**config.mk**
```make
export PLATFORM = asap7
export DESIGN_NAME = pwm_capture
export DESIGN_NICKNAME = d
export VERILOG_FILES = /design/src/rtl/pwm_capture.sv
export SDC_FILE = /design/constraint.sdc
export NUM_CORES = 1
export LEC_CHECK = 0
export BUFFER_PORTS_ARGS = -buffer_cell BUFx2_ASAP7_75t_R
export CORE_ASPECT_RATIO = 1.1
export CORE_MARGIN = 1
export CORE_UTILIZATION = 58
export CORNER = TC
export CTS_CLUSTER_SIZE = 10
export DETAILED_ROUTE_END_ITERATION = 8
export PLACE_DENSITY = 0.81
export RECOVER_POWER = 25
export SYNTH_ARGS = -nofsm -noshare
export SYNTH_HDL_FRONTEND = slang
export SYNTH_SLANG_ARGS = --single-unit
```
**constraint.sdc**
```tcl
# times in ps, capacitances in fF
create_clock -name clk -period 320 [get_ports clk]
set_input_delay 64 -clock clk [delete_from_list [all_inputs] [get_ports clk]]
set_output_delay 64 -clock clk [all_outputs]
set_load 0.5 [all_outputs]
```
**src/rtl/pwm_capture.sv**
```systemverilog
// PWM period / high-time capture: synchronizes an asynchronous PWM input and
// measures rise-to-rise and rise-to-fall intervals in clk cycles, flagging a stuck input.
module pwm_capture #(
  parameter int CNT_W       = 16,
  parameter int SYNC_STAGES = 2
) (
  input  logic             clk,
  input  logic             rst,
  input  logic             ena,
  input  logic             pwm_in,
  output logic [CNT_W-1:0] period,
  output logic [CNT_W-1:0] high_time,
  output logic             valid,
  output logic             stuck,
  output logic             stuck_level
);

  typedef enum logic [1:0] {IDLE, HIGH, LOW} state_t;

  // Last count value that may still be incremented: one below all-ones.
  localparam logic [CNT_W-1:0] CNT_LAST = {{(CNT_W-1){1'b1}}, 1'b0};
  localparam logic [CNT_W-1:0] CNT_ONE  = CNT_W'(1);

  logic [SYNC_STAGES-1:0] sync_q;
  logic                   prev_q;
  logic                   sync_lvl;
  logic                   rise;
  logic                   fall;

  state_t           state_q, state_d;
  logic [CNT_W-1:0] cnt_q, cnt_d;
  logic [CNT_W-1:0] hf_q, hf_d;
  logic [CNT_W-1:0] period_d, high_time_d;
  logic             valid_d, stuck_d, stuck_level_d;

  assign sync_lvl = sync_q[SYNC_STAGES-1];
  assign rise     = sync_lvl & ~prev_q;
  assign fall     = ~sync_lvl & prev_q;

  // NOTE: sequential state uses non-blocking assignments so every flop samples
  // pre-edge values, independent of statement order.
  always_ff @(posedge clk) begin
    if (rst) begin
      sync_q <= '0;
      prev_q <= 1'b0;
    end else begin
      sync_q <= {sync_q[SYNC_STAGES-2:0], pwm_in};
      prev_q <= sync_lvl;
    end
  end

  always_ff @(posedge clk) begin
    if (rst) begin
      state_q     <= IDLE;
      cnt_q       <= '0;
      hf_q        <= '0;
      period      <= '0;
      high_time   <= '0;
      valid       <= 1'b0;
      stuck       <= 1'b0;
      stuck_level <= 1'b0;
    end else begin
      state_q     <= state_d;
      cnt_q       <= cnt_d;
      hf_q        <= hf_d;
      period      <= period_d;
      high_time   <= high_time_d;
      valid       <= valid_d;
      stuck       <= stuck_d;
      stuck_level <= stuck_level_d;
    end
  end

  // NOTE: every signal gets a default first so no path through the case
  // leaves it unassigned, which would infer a latch.
  always_comb begin
    state_d       = state_q;
    cnt_d         = cnt_q;
    hf_d          = hf_q;
    period_d      = period;
    high_time_d   = high_time;
    valid_d       = 1'b0;
    stuck_d       = stuck;
    stuck_level_d = stuck_level;

    if (!ena) begin
      state_d = IDLE;
      cnt_d   = '0;
    end else begin
      unique case (state_q)
        IDLE: begin
          // First edge only arms the measurement; nothing to report yet.
          if (rise) begin
            state_d = HIGH;
            cnt_d   = CNT_ONE;
            stuck_d = 1'b0;
          end
        end

        HIGH: begin
          if (fall) begin
            hf_d    = cnt_q;
            state_d = LOW;
            cnt_d   = cnt_q + CNT_ONE;
          end else if (cnt_q >= CNT_LAST) begin
            state_d       = IDLE;
            cnt_d         = '0;
            stuck_d       = 1'b1;
            stuck_level_d = sync_lvl;
          end else begin
            cnt_d = cnt_q + CNT_ONE;
          end
        end

        LOW: begin
          // A fall at CNT_LAST can bring cnt to all-ones here; the >= keeps it from wrapping.
          if (rise) begin
            period_d    = cnt_q;
            high_time_d = hf_q;
            valid_d     = 1'b1;
            cnt_d       = CNT_ONE;
            state_d     = HIGH;
          end else if (cnt_q >= CNT_LAST) begin
            state_d       = IDLE;
            cnt_d         = '0;
            stuck_d       = 1'b1;
            stuck_level_d = sync_lvl;
          end else begin
            cnt_d = cnt_q + CNT_ONE;
          end
        end

        default: begin
          state_d = IDLE;
          cnt_d   = '0;
        end
      endcase
    end
  end

endmodule

```
==> metrics.txt, run 1 <==
outcome complete, no violations; worst-skew pair later-pin latency ~64 ps; relative max-transition margin 49.6%; signal arrival time at the worst endpoint 355 ps; Via density 6.68; Critical R2R Launch cnt_q[6]$_SDFFE_PP0P_; cell type with the largest total area after synthesis DFFHQNx1_ASAP7_75t_R; largest fanout of any net on the critical path 5; Global Route M4 Usage under 10%; synthesized netlist net count roughly 350; buffer cell driving the clock tree root BUFx2_ASAP7_75t_R; RSZ-0062 raised after global routing no; WL final roughly 730 um; Final Max Tran Viols 0; wire length of the first global-routing pass about 1200 um; buffer count from post-CTS setup fixing 0; most frequent cell after synthesis DFFHQNx1_ASAP7_75t_R; wire length on M4 approximately 53 um; slowest stage cell, crit path OR5x1_ASAP7_75t_R; Worst path most repeated cell OR4x1_ASAP7_75t_R; total core area around 75 um2; peak supply drop about 1900 uV; clock tree from TritonCTS done; wire length per cell after detailed routing between 1.5 and 2 um; full die area approximately 120 um2; number of gates given a new drive strength after cts 0; max_cap viols 0; starting density of the core approximately three fifths; total inserted antenna cells 0; half-perimeter wire length after placement between 500 and 600 um; number of buffers inserted during clock tree synthesis 9; Pwr per Cell Area around 8200 nW/um2; number of buffers inserted by port buffering 38; worst setup path startpoint cnt_q[6]$_SDFFE_PP0P_; number of H-tree branching levels 3; YS warnings 1; overall via count from detail_route about 3100; worst-margin pin slew ~160 ps; I/O pins 39; synth cell count leaders 72 x DFFHQNx1_ASAP7_75t_R, 60 x NAND2x1_ASAP7_75t_R, 57 x INVx1_ASAP7_75t_R, 52 x OA211x2_ASAP7_75t_R, 22 x BUFx2_ASAP7_75t_R; starting DRC count in detailed routing 95; Unique masters post-synth 26; Worst R2R Setup Slack about 15 ps; static leakage ~50 nW; Clock transition at path regs between 30 and 40 ps; area added between synthesis and finish 12.6%; Die Span X 10.4 um; global route hottest layer M2; count of cells along the worst register-to-register path 5; antenna viol nets, final 0; final-report setup violation count 0; row cnt 33; Max Fclk between 3000 and 4000 MHz; via count of the first global-routing pass between 2000 and 3000; global routing M3 resource utilization 15.6%; buffer and inverter count on the worst path 0; global-route track usage on M2 17.8%; detailed-route DRC error count 0; gate family responsible for the most delay along the worst path simple AND/OR/NAND/NOR gates; share of the clock period used by the worst path between 90 and 100%; CTS Sinks roughly 70; layout cell share with drive strength beyond 1 roughly two fifths; part of the Yosys area used for sequential elements between 40% and 50%; terminus of the critical flop-to-flop path cnt_q[14]$_SDFFE_PP0P_; height of the die between 10 and 15 um; termination of the worst setup path cnt_q[14]$_SDFFE_PP0P_; min-delay worst type primary input to flip-flop; buffer depth of the longest clock path 2; setup total negative slack 0 ps; Pre-Repair DR Iteration Count 3; proportion of register bits with asynchronous set or reset after synthesis 0%; stages on the worst setup path 5; worst path cell trace OR4x1, OR5x1, OR4x1, XNOR2x2, AND3x2; required time worst endpoint around 370 ps; gr usage total 7.90%; Critical Path Sink Type flip-flop; flop and latch count out of synthesis between 70 and 80; top cells by area, synth DFFHQNx1_ASAP7_75t_R 47%, OA211x2_ASAP7_75t_R 13%, NAND2x1_ASAP7_75t_R 12%, INVx1_ASAP7_75t_R 5.5%, BUFx2_ASAP7_75t_R 3.6%; most used flip-flop cell after synthesis DFFHQNx1_ASAP7_75t_R; startpoint kind of the worst setup timing path flip-flop; layout net count 394; number of buffers inserted by hold repair at cts 0; final design utilization 68.0%; worst setup path category flip-flop to flip-flop; clock tree skew after final layout between 6 and 7 ps; largest net degree at the start of global routing 58; per-instance average area after synthesis roughly 0.13 um2; CP max stage delay 65 ps; M3 routed wirelength 357 um; Synth Cell Area ~45 um2; proportion of netlist area held by the largest area contributor 46.6%; Hold Vio Cnt, Final 0; M2 Wirelength ~300 um; final critical path time including I/O delays and setup approximately 300 ps; Final Wtd Congestion roughly 0.53; cells after synthesis ~350; remaining global-route overflow 0
layout by cell type, fill, tap and decap left out, drive strengths merged:
cell type / synthesis / routed
OA211: 52 / 52
OR4: 10 / 10
AND2: 5 / 5
AND4: 13 / 13
OR5: 4 / 4
MAJ: 1 / 1
NAND2: 60 / 60
OA21: 6 / 6
AND5: 1 / 1
XNOR2: 2 / 2
INV: 57 / 62
OAI21: 4 / 4
NOR3: 1 / 1
AO21: 4 / 4
OA22: 1 / 1
OR2: 3 / 3
BUF: 24 / 66
OR3: 15 / 15
AOI211: 1 / 1
DFFHQN: 72 / 72
NOR2: 3 / 3
AND3: 8 / 8
power by group:
group          internal, W  switching (W)
Sequential        0.000265    0.000000518
Clock            0.0000410      0.0000951
Combinational   0.00000383     0.00000870
area by class of cell:
| type | count | area (um2) |
|---|---|---|
| Multi-Input combinational cell | 194 | 19.7 |
| Clock inverter | 5 | 0.394 |
| Inverter | 57 | 2.49 |
| Tap cell | 66 | 1.92 |
| Clock buffer | 10 | 0.773 |
| Sequential cell | 72 | 21.0 |
| Fill cell | 387 | 23.8 |
| Timing Repair Buffer | 56 | 4.43 |
worst min path at each step:
stage / depth (start not counted) / to / from / slack, ps
4_1_cts: 2 / prev_q$_SDFF_PP0_ / rst / 8
3_3_place_gp: 1 / sync_q[1]$_SDFF_PP0_ / sync_q[0]$_SDFF_PP0_ / 49
3_5_place_dp: 1 / sync_q[1]$_SDFF_PP0_ / sync_q[0]$_SDFF_PP0_ / 50
2_1_floorplan: 1 / sync_q[1]$_SDFF_PP0_ / sync_q[0]$_SDFF_PP0_ / 48
5_1_grt: 2 / prev_q$_SDFF_PP0_ / rst / 5
6_report: 2 / prev_q$_SDFF_PP0_ / rst / 8
sequential cells by signal, indices dropped and copies added (netlist names):
name         flops
cnt_q           16
hf_q            16
high_time       16
period          16
state_q          2
sync_q           2
prev_q           1
stuck            1
stuck_level      1
valid            1
through the flow:
stage               instance area, um2  total power (W)  std cells  worst slack [ps]  hold slack (ps)
global route                      50.7         0.000422        460              9.67             4.71
finish                            50.7         0.000414        460              15.2             8.11
floorplan                         45.1         0.000289        347              15.2             47.7
global placement                  49.6         0.000290        445              25.9             49.4
CTS                               50.8         0.000415        460              17.9             7.71
detailed placement                49.6         0.000290        445              21.7             50.1
layer usage:
| layer | share of wire (%) | up-vias |
|---|---|---|
| M1 | - | 1256 |
| M2 | 41 | 1646 |
| M3 | 49 | 147 |
| M4 | 7.3 | 24 |
| M5 | 2.7 | 0 |
| M6 | 0 | 0 |
| M7 | 0 | - |
logic make-up (layout without fill, tap and decap cells):
group                    count (synthesis)  count (layout)  synth area share, %
AND/OR/NAND/NOR                        123             123                 25.4
flip-flops                              72              72                 46.6
adder cells (fa/ha/maj)                  1               1                0.291
XOR/XNOR                                 2               2                0.712
AO/OA/AOI/OAI                           68              68                 17.3
buffers and inverters                   81             128                 9.61
Note: power is estimated with default switching activity, not from simulation.
==> run 2: changes to the inputs <==
Settings changed: CORE_UTILIZATION 58 to 30, PLACE_DENSITY 0.81 to not set.
Clock period 320 ps to 300 ps, I/O delays scaled along.
==> run 2 against run 1 <==
Effect of this change: clock power is 79% higher; worst setup slack worse by 10 ps; power is 31% higher; final cell count is 7.6% higher; global-route usage is 2.9 points lower; die area is 74% higher; critical path depth stayed put; critical path type unchanged; critical endpoint is now cnt_q[13]$_SDFFE_PP0P_; highest routed layer unchanged.
==> metrics.txt, run 2 (same netlist as run 1, synthesis figures left out) <==
starting density of the core between 30% and 40%; antenna viol nets, final 0; via count of the first global-routing pass ~2800; peak supply drop 2440 uV; share of the clock period used by the worst path 98.3%; Final Max Tran Viols 0; half-perimeter wire length after placement between 500 and 600 um; largest net degree at the start of global routing between 50 and 60; final critical-path setup slack 5.05 ps; buffer cell driving the clock tree root BUFx4_ASAP7_75t_R; Max Fclk approximately 3400 MHz; most frequent cells in the layout 72 x DFFHQNx1_ASAP7_75t_R, 60 x NAND2x1_ASAP7_75t_R, 57 x INVx1_ASAP7_75t_R; most common cell after layout, fill and taps aside DFFHQNx1_ASAP7_75t_R; RSZ-0062 raised after global routing no; setup total negative slack 0 ps; height of the die around 15 um; total inserted antenna cells 0; M3 routed wirelength a little under 400 um; buffer and inverter count on the worst path 0; static leakage 54.5 nW; total power of the final layout around 0.00054 W; relative max-transition margin between 50% and 60%; CTS Sinks slightly above 70; worst setup path category flip-flop to flip-flop; number of buffers inserted by port buffering 38; final critical path time including I/O delays and setup slightly below 300 ps; clock tree from TritonCTS done; Clock transition at path regs 23 ps; min-delay worst type primary input to flip-flop; gate family responsible for the most delay along the worst path simple AND/OR/NAND/NOR gates; Die Span X about 14 um; worst slack at placement just under 5 ps; required time worst endpoint about 360 ps; Pwr per Cell Area roughly 10000 nW/um2; overall via count from detail_route 3121; max_cap viols 0; M2 Wirelength 335 um; worst path cell trace OR4x1, OR4x1, OR4x1, OA211x2, AND4x2; gr usage total about 5.0%; Worst path most repeated cell OR4x1_ASAP7_75t_R; slowest stage cell, crit path OR4x1_ASAP7_75t_R; remaining global-route overflow 0; outcome complete, no violations; layout cell share with drive strength beyond 1 approximately two fifths; Worst R2R Setup Slack between 5 and 6 ps; Critical Path Sink Type flip-flop; number of buffers inserted during clock tree synthesis 9; total core area 147 um2; worst-skew pair later-pin latency about 64 ps; detailed-route DRC error count 0; full die area 203 um2; buffer depth of the longest clock path 2; wire length per cell after detailed routing approximately 1.6 um; number of H-tree branching levels 3; layout net count 400; CP max stage delay 58 ps; worst-margin pin slew approximately 140 ps; clock tree skew after final layout between 4 and 5 ps; post-layout instance count excluding filler cells a little under 500; WL final slightly above 800 um; signal arrival time at the worst endpoint around 360 ps; row cnt 47; Hold Vio Cnt, Final 0; wire length on M4 49 um; startpoint kind of the worst setup timing path flip-flop; wire length of the first global-routing pass about 1300 um; Via density ~6.3; final-report setup violation count 0; Pre-Repair DR Iteration Count 4; area added between synthesis and finish 18.2%; largest fanout of any net on the critical path 8; starting DRC count in detailed routing a little over 90; number of buffers inserted by hold repair at cts 0; placed cells 478; Final Wtd Congestion roughly 0.54; I/O pins 39
-- run 2: where the power goes --
part | total [W] | switching, W | leakage [nW] | internal, W
Sequential | 0.000284 | 0.000000839 | 15.8 | 0.000283
Clock | 0.000243 | 0.000102 | 3.07 | 0.000141
Combinational | 0.0000139 | 0.00000933 | 35.7 | 0.00000452
-- run 2: worst reg2reg max path, delay by kind of cell, from the launching register on --
family | cells | stage delay (ps)
compound gates | 1 | 50
flops | 1 | 57
simple gates | 4 | 186
-- run 2: worst paths after layout --
kind                               from                     end  cells after the start
hold reg to reg    sync_q[0]$_SDFF_PP0_    sync_q[1]$_SDFF_PP0_                      1
setup reg to reg  cnt_q[6]$_SDFFE_PP0P_  cnt_q[13]$_SDFFE_PP0P_                      5
setup / recovery  cnt_q[6]$_SDFFE_PP0P_  cnt_q[13]$_SDFFE_PP0P_                      5
hold / removal                      rst      stuck$_SDFFE_PP0P_                      2
-- run 2: area by class of cell --
type                       instances  area (um2)
tap                               94        2.74
clock inverter                     2       0.146
sequential                        72        21.0
timing repair buffer              61        4.88
inverter                          57        2.49
multi-input combinational        195        19.9
fill                             709        94.1
clock buffer                      14        2.14
-- run 2: metrics by stage --
step	instance area, um2	util, %	hold WS [ps]
6_report	53.3	36.2	8.35
5_1_grt	53.3	36.2	7.00
4_1_cts	53.3	36.2	7.26
3_5_place_dp	50.9	34.5	48.9
3_3_place_gp	50.9	34.5	49.2
2_1_floorplan	45.1	-	47.7
-- run 2: layer usage --
metal | up-vias | track usage (%) | part of all wire (%)
M2 | 1690 | 10.6 | 41
M7 | - | 0 | 0
M5 | 0 | 1.94 | 3.1
M3 | 126 | 9.76 | 49
M1 | 1272 | - | -
M6 | 0 | 0 | 0
M4 | 33 | 1.84 | 6.1
-- run 2: repair_timing --
action | in CTS | in global routing
hold endpoints to repair | 0 | 0
gates cloned | 1 | 0
resized for setup | 0 | 1
setup endpoints to repair | 1 | 15
setup buffers | 0 | 0
pin swaps | 1 | 3
==> run 3: changes to the inputs <==
Settings changed: PLACE_DENSITY_LB_ADDON set to 0.15.
==> run 3 against run 2 <==
Effect of this change: die area did not move; fmax fell by 0.43%; worst setup slack got worse by 1.3 ps; routed wire length grew 4.5%; count of clock-buffer cells in the layout unchanged; combinational power rose by 4%; via count is 0.48% lower; clock skew is essentially flat; register-to-register slack hardly changed; first-iteration DRC count grew 59%.
==> metrics.txt, run 3 (same netlist as run 1, synthesis figures left out) <==
outcome complete, no violations; max_cap viols 0; Worst Hold Slack around 8.5 ps; setup total negative slack 0 ps; startpoint kind of the worst setup timing path flip-flop; Clock transition at path regs ~25 ps; height of the die ~15 um; starting DRC count in detailed routing 148; final standard cell area without fillers roughly 53 um2; worst slack at placement approximately 5.2 ps; placed cells 478; static leakage approximately 54 nW; buffer count from post-CTS setup fixing 0; overall via count from detail_route 3106; final critical path time including I/O delays and setup 296 ps; Critical Path Sink Type flip-flop; CTS Sinks between 70 and 80; Pre-Repair DR Iteration Count 4; half-perimeter wire length after placement ~560 um; via count of the first global-routing pass ~2800; row cnt 47; final-report setup violation count 0; most frequent cells in the layout 72 x DFFHQNx1_ASAP7_75t_R, 60 x NAND2x1_ASAP7_75t_R, 57 x INVx1_ASAP7_75t_R; final critical-path setup slack 3.78 ps; total core area 147 um2; RSZ-0062 raised after global routing yes; clock tree from TritonCTS done; largest fanout of any net on the critical path 8; number of H-tree branching levels 3; starting density of the core between 30% and 40%; number of buffers inserted by hold repair at cts 0; total inserted antenna cells 0; clock tree skew after final layout roughly 4.2 ps; signal arrival time at the worst endpoint about 360 ps; full die area about 200 um2; wire length of the first global-routing pass between 1000 and 1500 um; I/O pins 39; Hold Vio Cnt, Final 0; gr usage total 5.29%; worst-skew pair later-pin latency approximately 64 ps; layout cell share with drive strength beyond 1 between 30% and 40%; Max Fclk 3380 MHz; worst-margin pin slew around 170 ps; Die Span X 13.7 um; most common cell after layout, fill and taps aside DFFHQNx1_ASAP7_75t_R; Via density approximately 6.3; share of the clock period used by the worst path a little under 100%; peak supply drop around 2500 uV; number of buffers inserted during clock tree synthesis 9; area added between synthesis and finish 18.0%; buffer depth of the longest clock path 2; buffer cell driving the clock tree root BUFx4_ASAP7_75t_R; post-layout instance count excluding filler cells 495; required time worst endpoint 360 ps; remaining global-route overflow 0; WL final between 800 and 900 um; min-delay worst type primary input to flip-flop; layout net count 400; Final Max Tran Viols 0; Final Wtd Congestion 0.535; Pwr per Cell Area 9980 nW/um2; antenna viol nets, final 0; wire length per cell after detailed routing about 1.7 um; detailed-route DRC error count 0; cell area after placement 50.9 um2; worst setup path category flip-flop to flip-flop; largest net degree at the start of global routing 52; relative max-transition margin 48.4%; number of buffers inserted by port buffering 38
[run 3: cell count changes in the layout (fill, tap and decap cells not counted)]
| cell | delta |
|---|---|
| BUFx6f_ASAP7_75t_R | +1 |
| INVx5_ASAP7_75t_R | +1 |
| BUFx24_ASAP7_75t_R | -1 |
| INVx3_ASAP7_75t_R | -1 |
| BUFx3_ASAP7_75t_R | -1 |
| BUFx4f_ASAP7_75t_R | -2 |
| BUFx2_ASAP7_75t_R | +1 |
| BUFx10_ASAP7_75t_R | +2 |
[run 3: what timing repair did]
action	in CTS	in global routing
setup endpoints to repair	8	11
resized for setup	1	0
cloned	1	0
pin swaps	1	5
[run 3: per-stage QoR]
| stage | total power [W] | utilization (%) |
|---|---|---|
| 3_3_place_gp | 0.000310 | 34.6 |
| 2_1_floorplan | 0.000308 | - |
| 6_report | 0.000531 | 36.1 |
| 5_1_grt | 0.000546 | 36.1 |
| 4_1_cts | 0.000535 | 36.1 |
| 3_5_place_dp | 0.000310 | 34.6 |
[run 3: where the power goes]
| group | leakage (nW) | internal, W | switching, W | total [W] |
|---|---|---|---|---|
| combinational | 35.8 | 0.00000479 | 0.00000964 | 0.0000145 |
| sequential | 15.8 | 0.000283 | 0.000000663 | 0.000284 |
| clock | 2.81 | 0.000127 | 0.000105 | 0.000233 |
[run 3: path summary, 6_finish.rpt]
check                        start                     to  slack, ps  depth (start not counted)
max          cnt_q[4]$_SDFFE_PP0P_  cnt_q[7]$_SDFFE_PP0P_          4                          5
max reg2reg  cnt_q[4]$_SDFFE_PP0P_  cnt_q[7]$_SDFFE_PP0P_          4                          5
min reg2reg   sync_q[0]$_SDFF_PP0_   sync_q[1]$_SDFF_PP0_         50                          1
min                            rst     stuck$_SDFFE_PP0P_          8                          2
[run 3: metal layers]
layer	track usage [%]	up-vias	wire (um)
M1	-	1272	-
M2	12.6	1673	390
M3	9.18	126	379
M4	1.78	35	43
M5	2.54	0	31
M6	0	0	0
M7	0	-	0
[run 3: final cells by class]
type / count / area (um2)
multi-input combinational: 195 / 19.9
clock buffer: 14 / 1.95
inverter: 57 / 2.49
sequential: 72 / 21.0
fill: 758 / 94.2
timing repair buffer: 61 / 4.94
tap: 94 / 2.74
clock inverter: 2 / 0.175
[run 3: critical path: stages (launching register included)]
cell and delay, ps:
DFFHQNx1_ASAP7_75t_R 56, OR4x1_ASAP7_75t_R 53, OR4x1_ASAP7_75t_R 59, OR4x1_ASAP7_75t_R 45
OA211x2_ASAP7_75t_R 50, AND4x2_ASAP7_75t_R 25
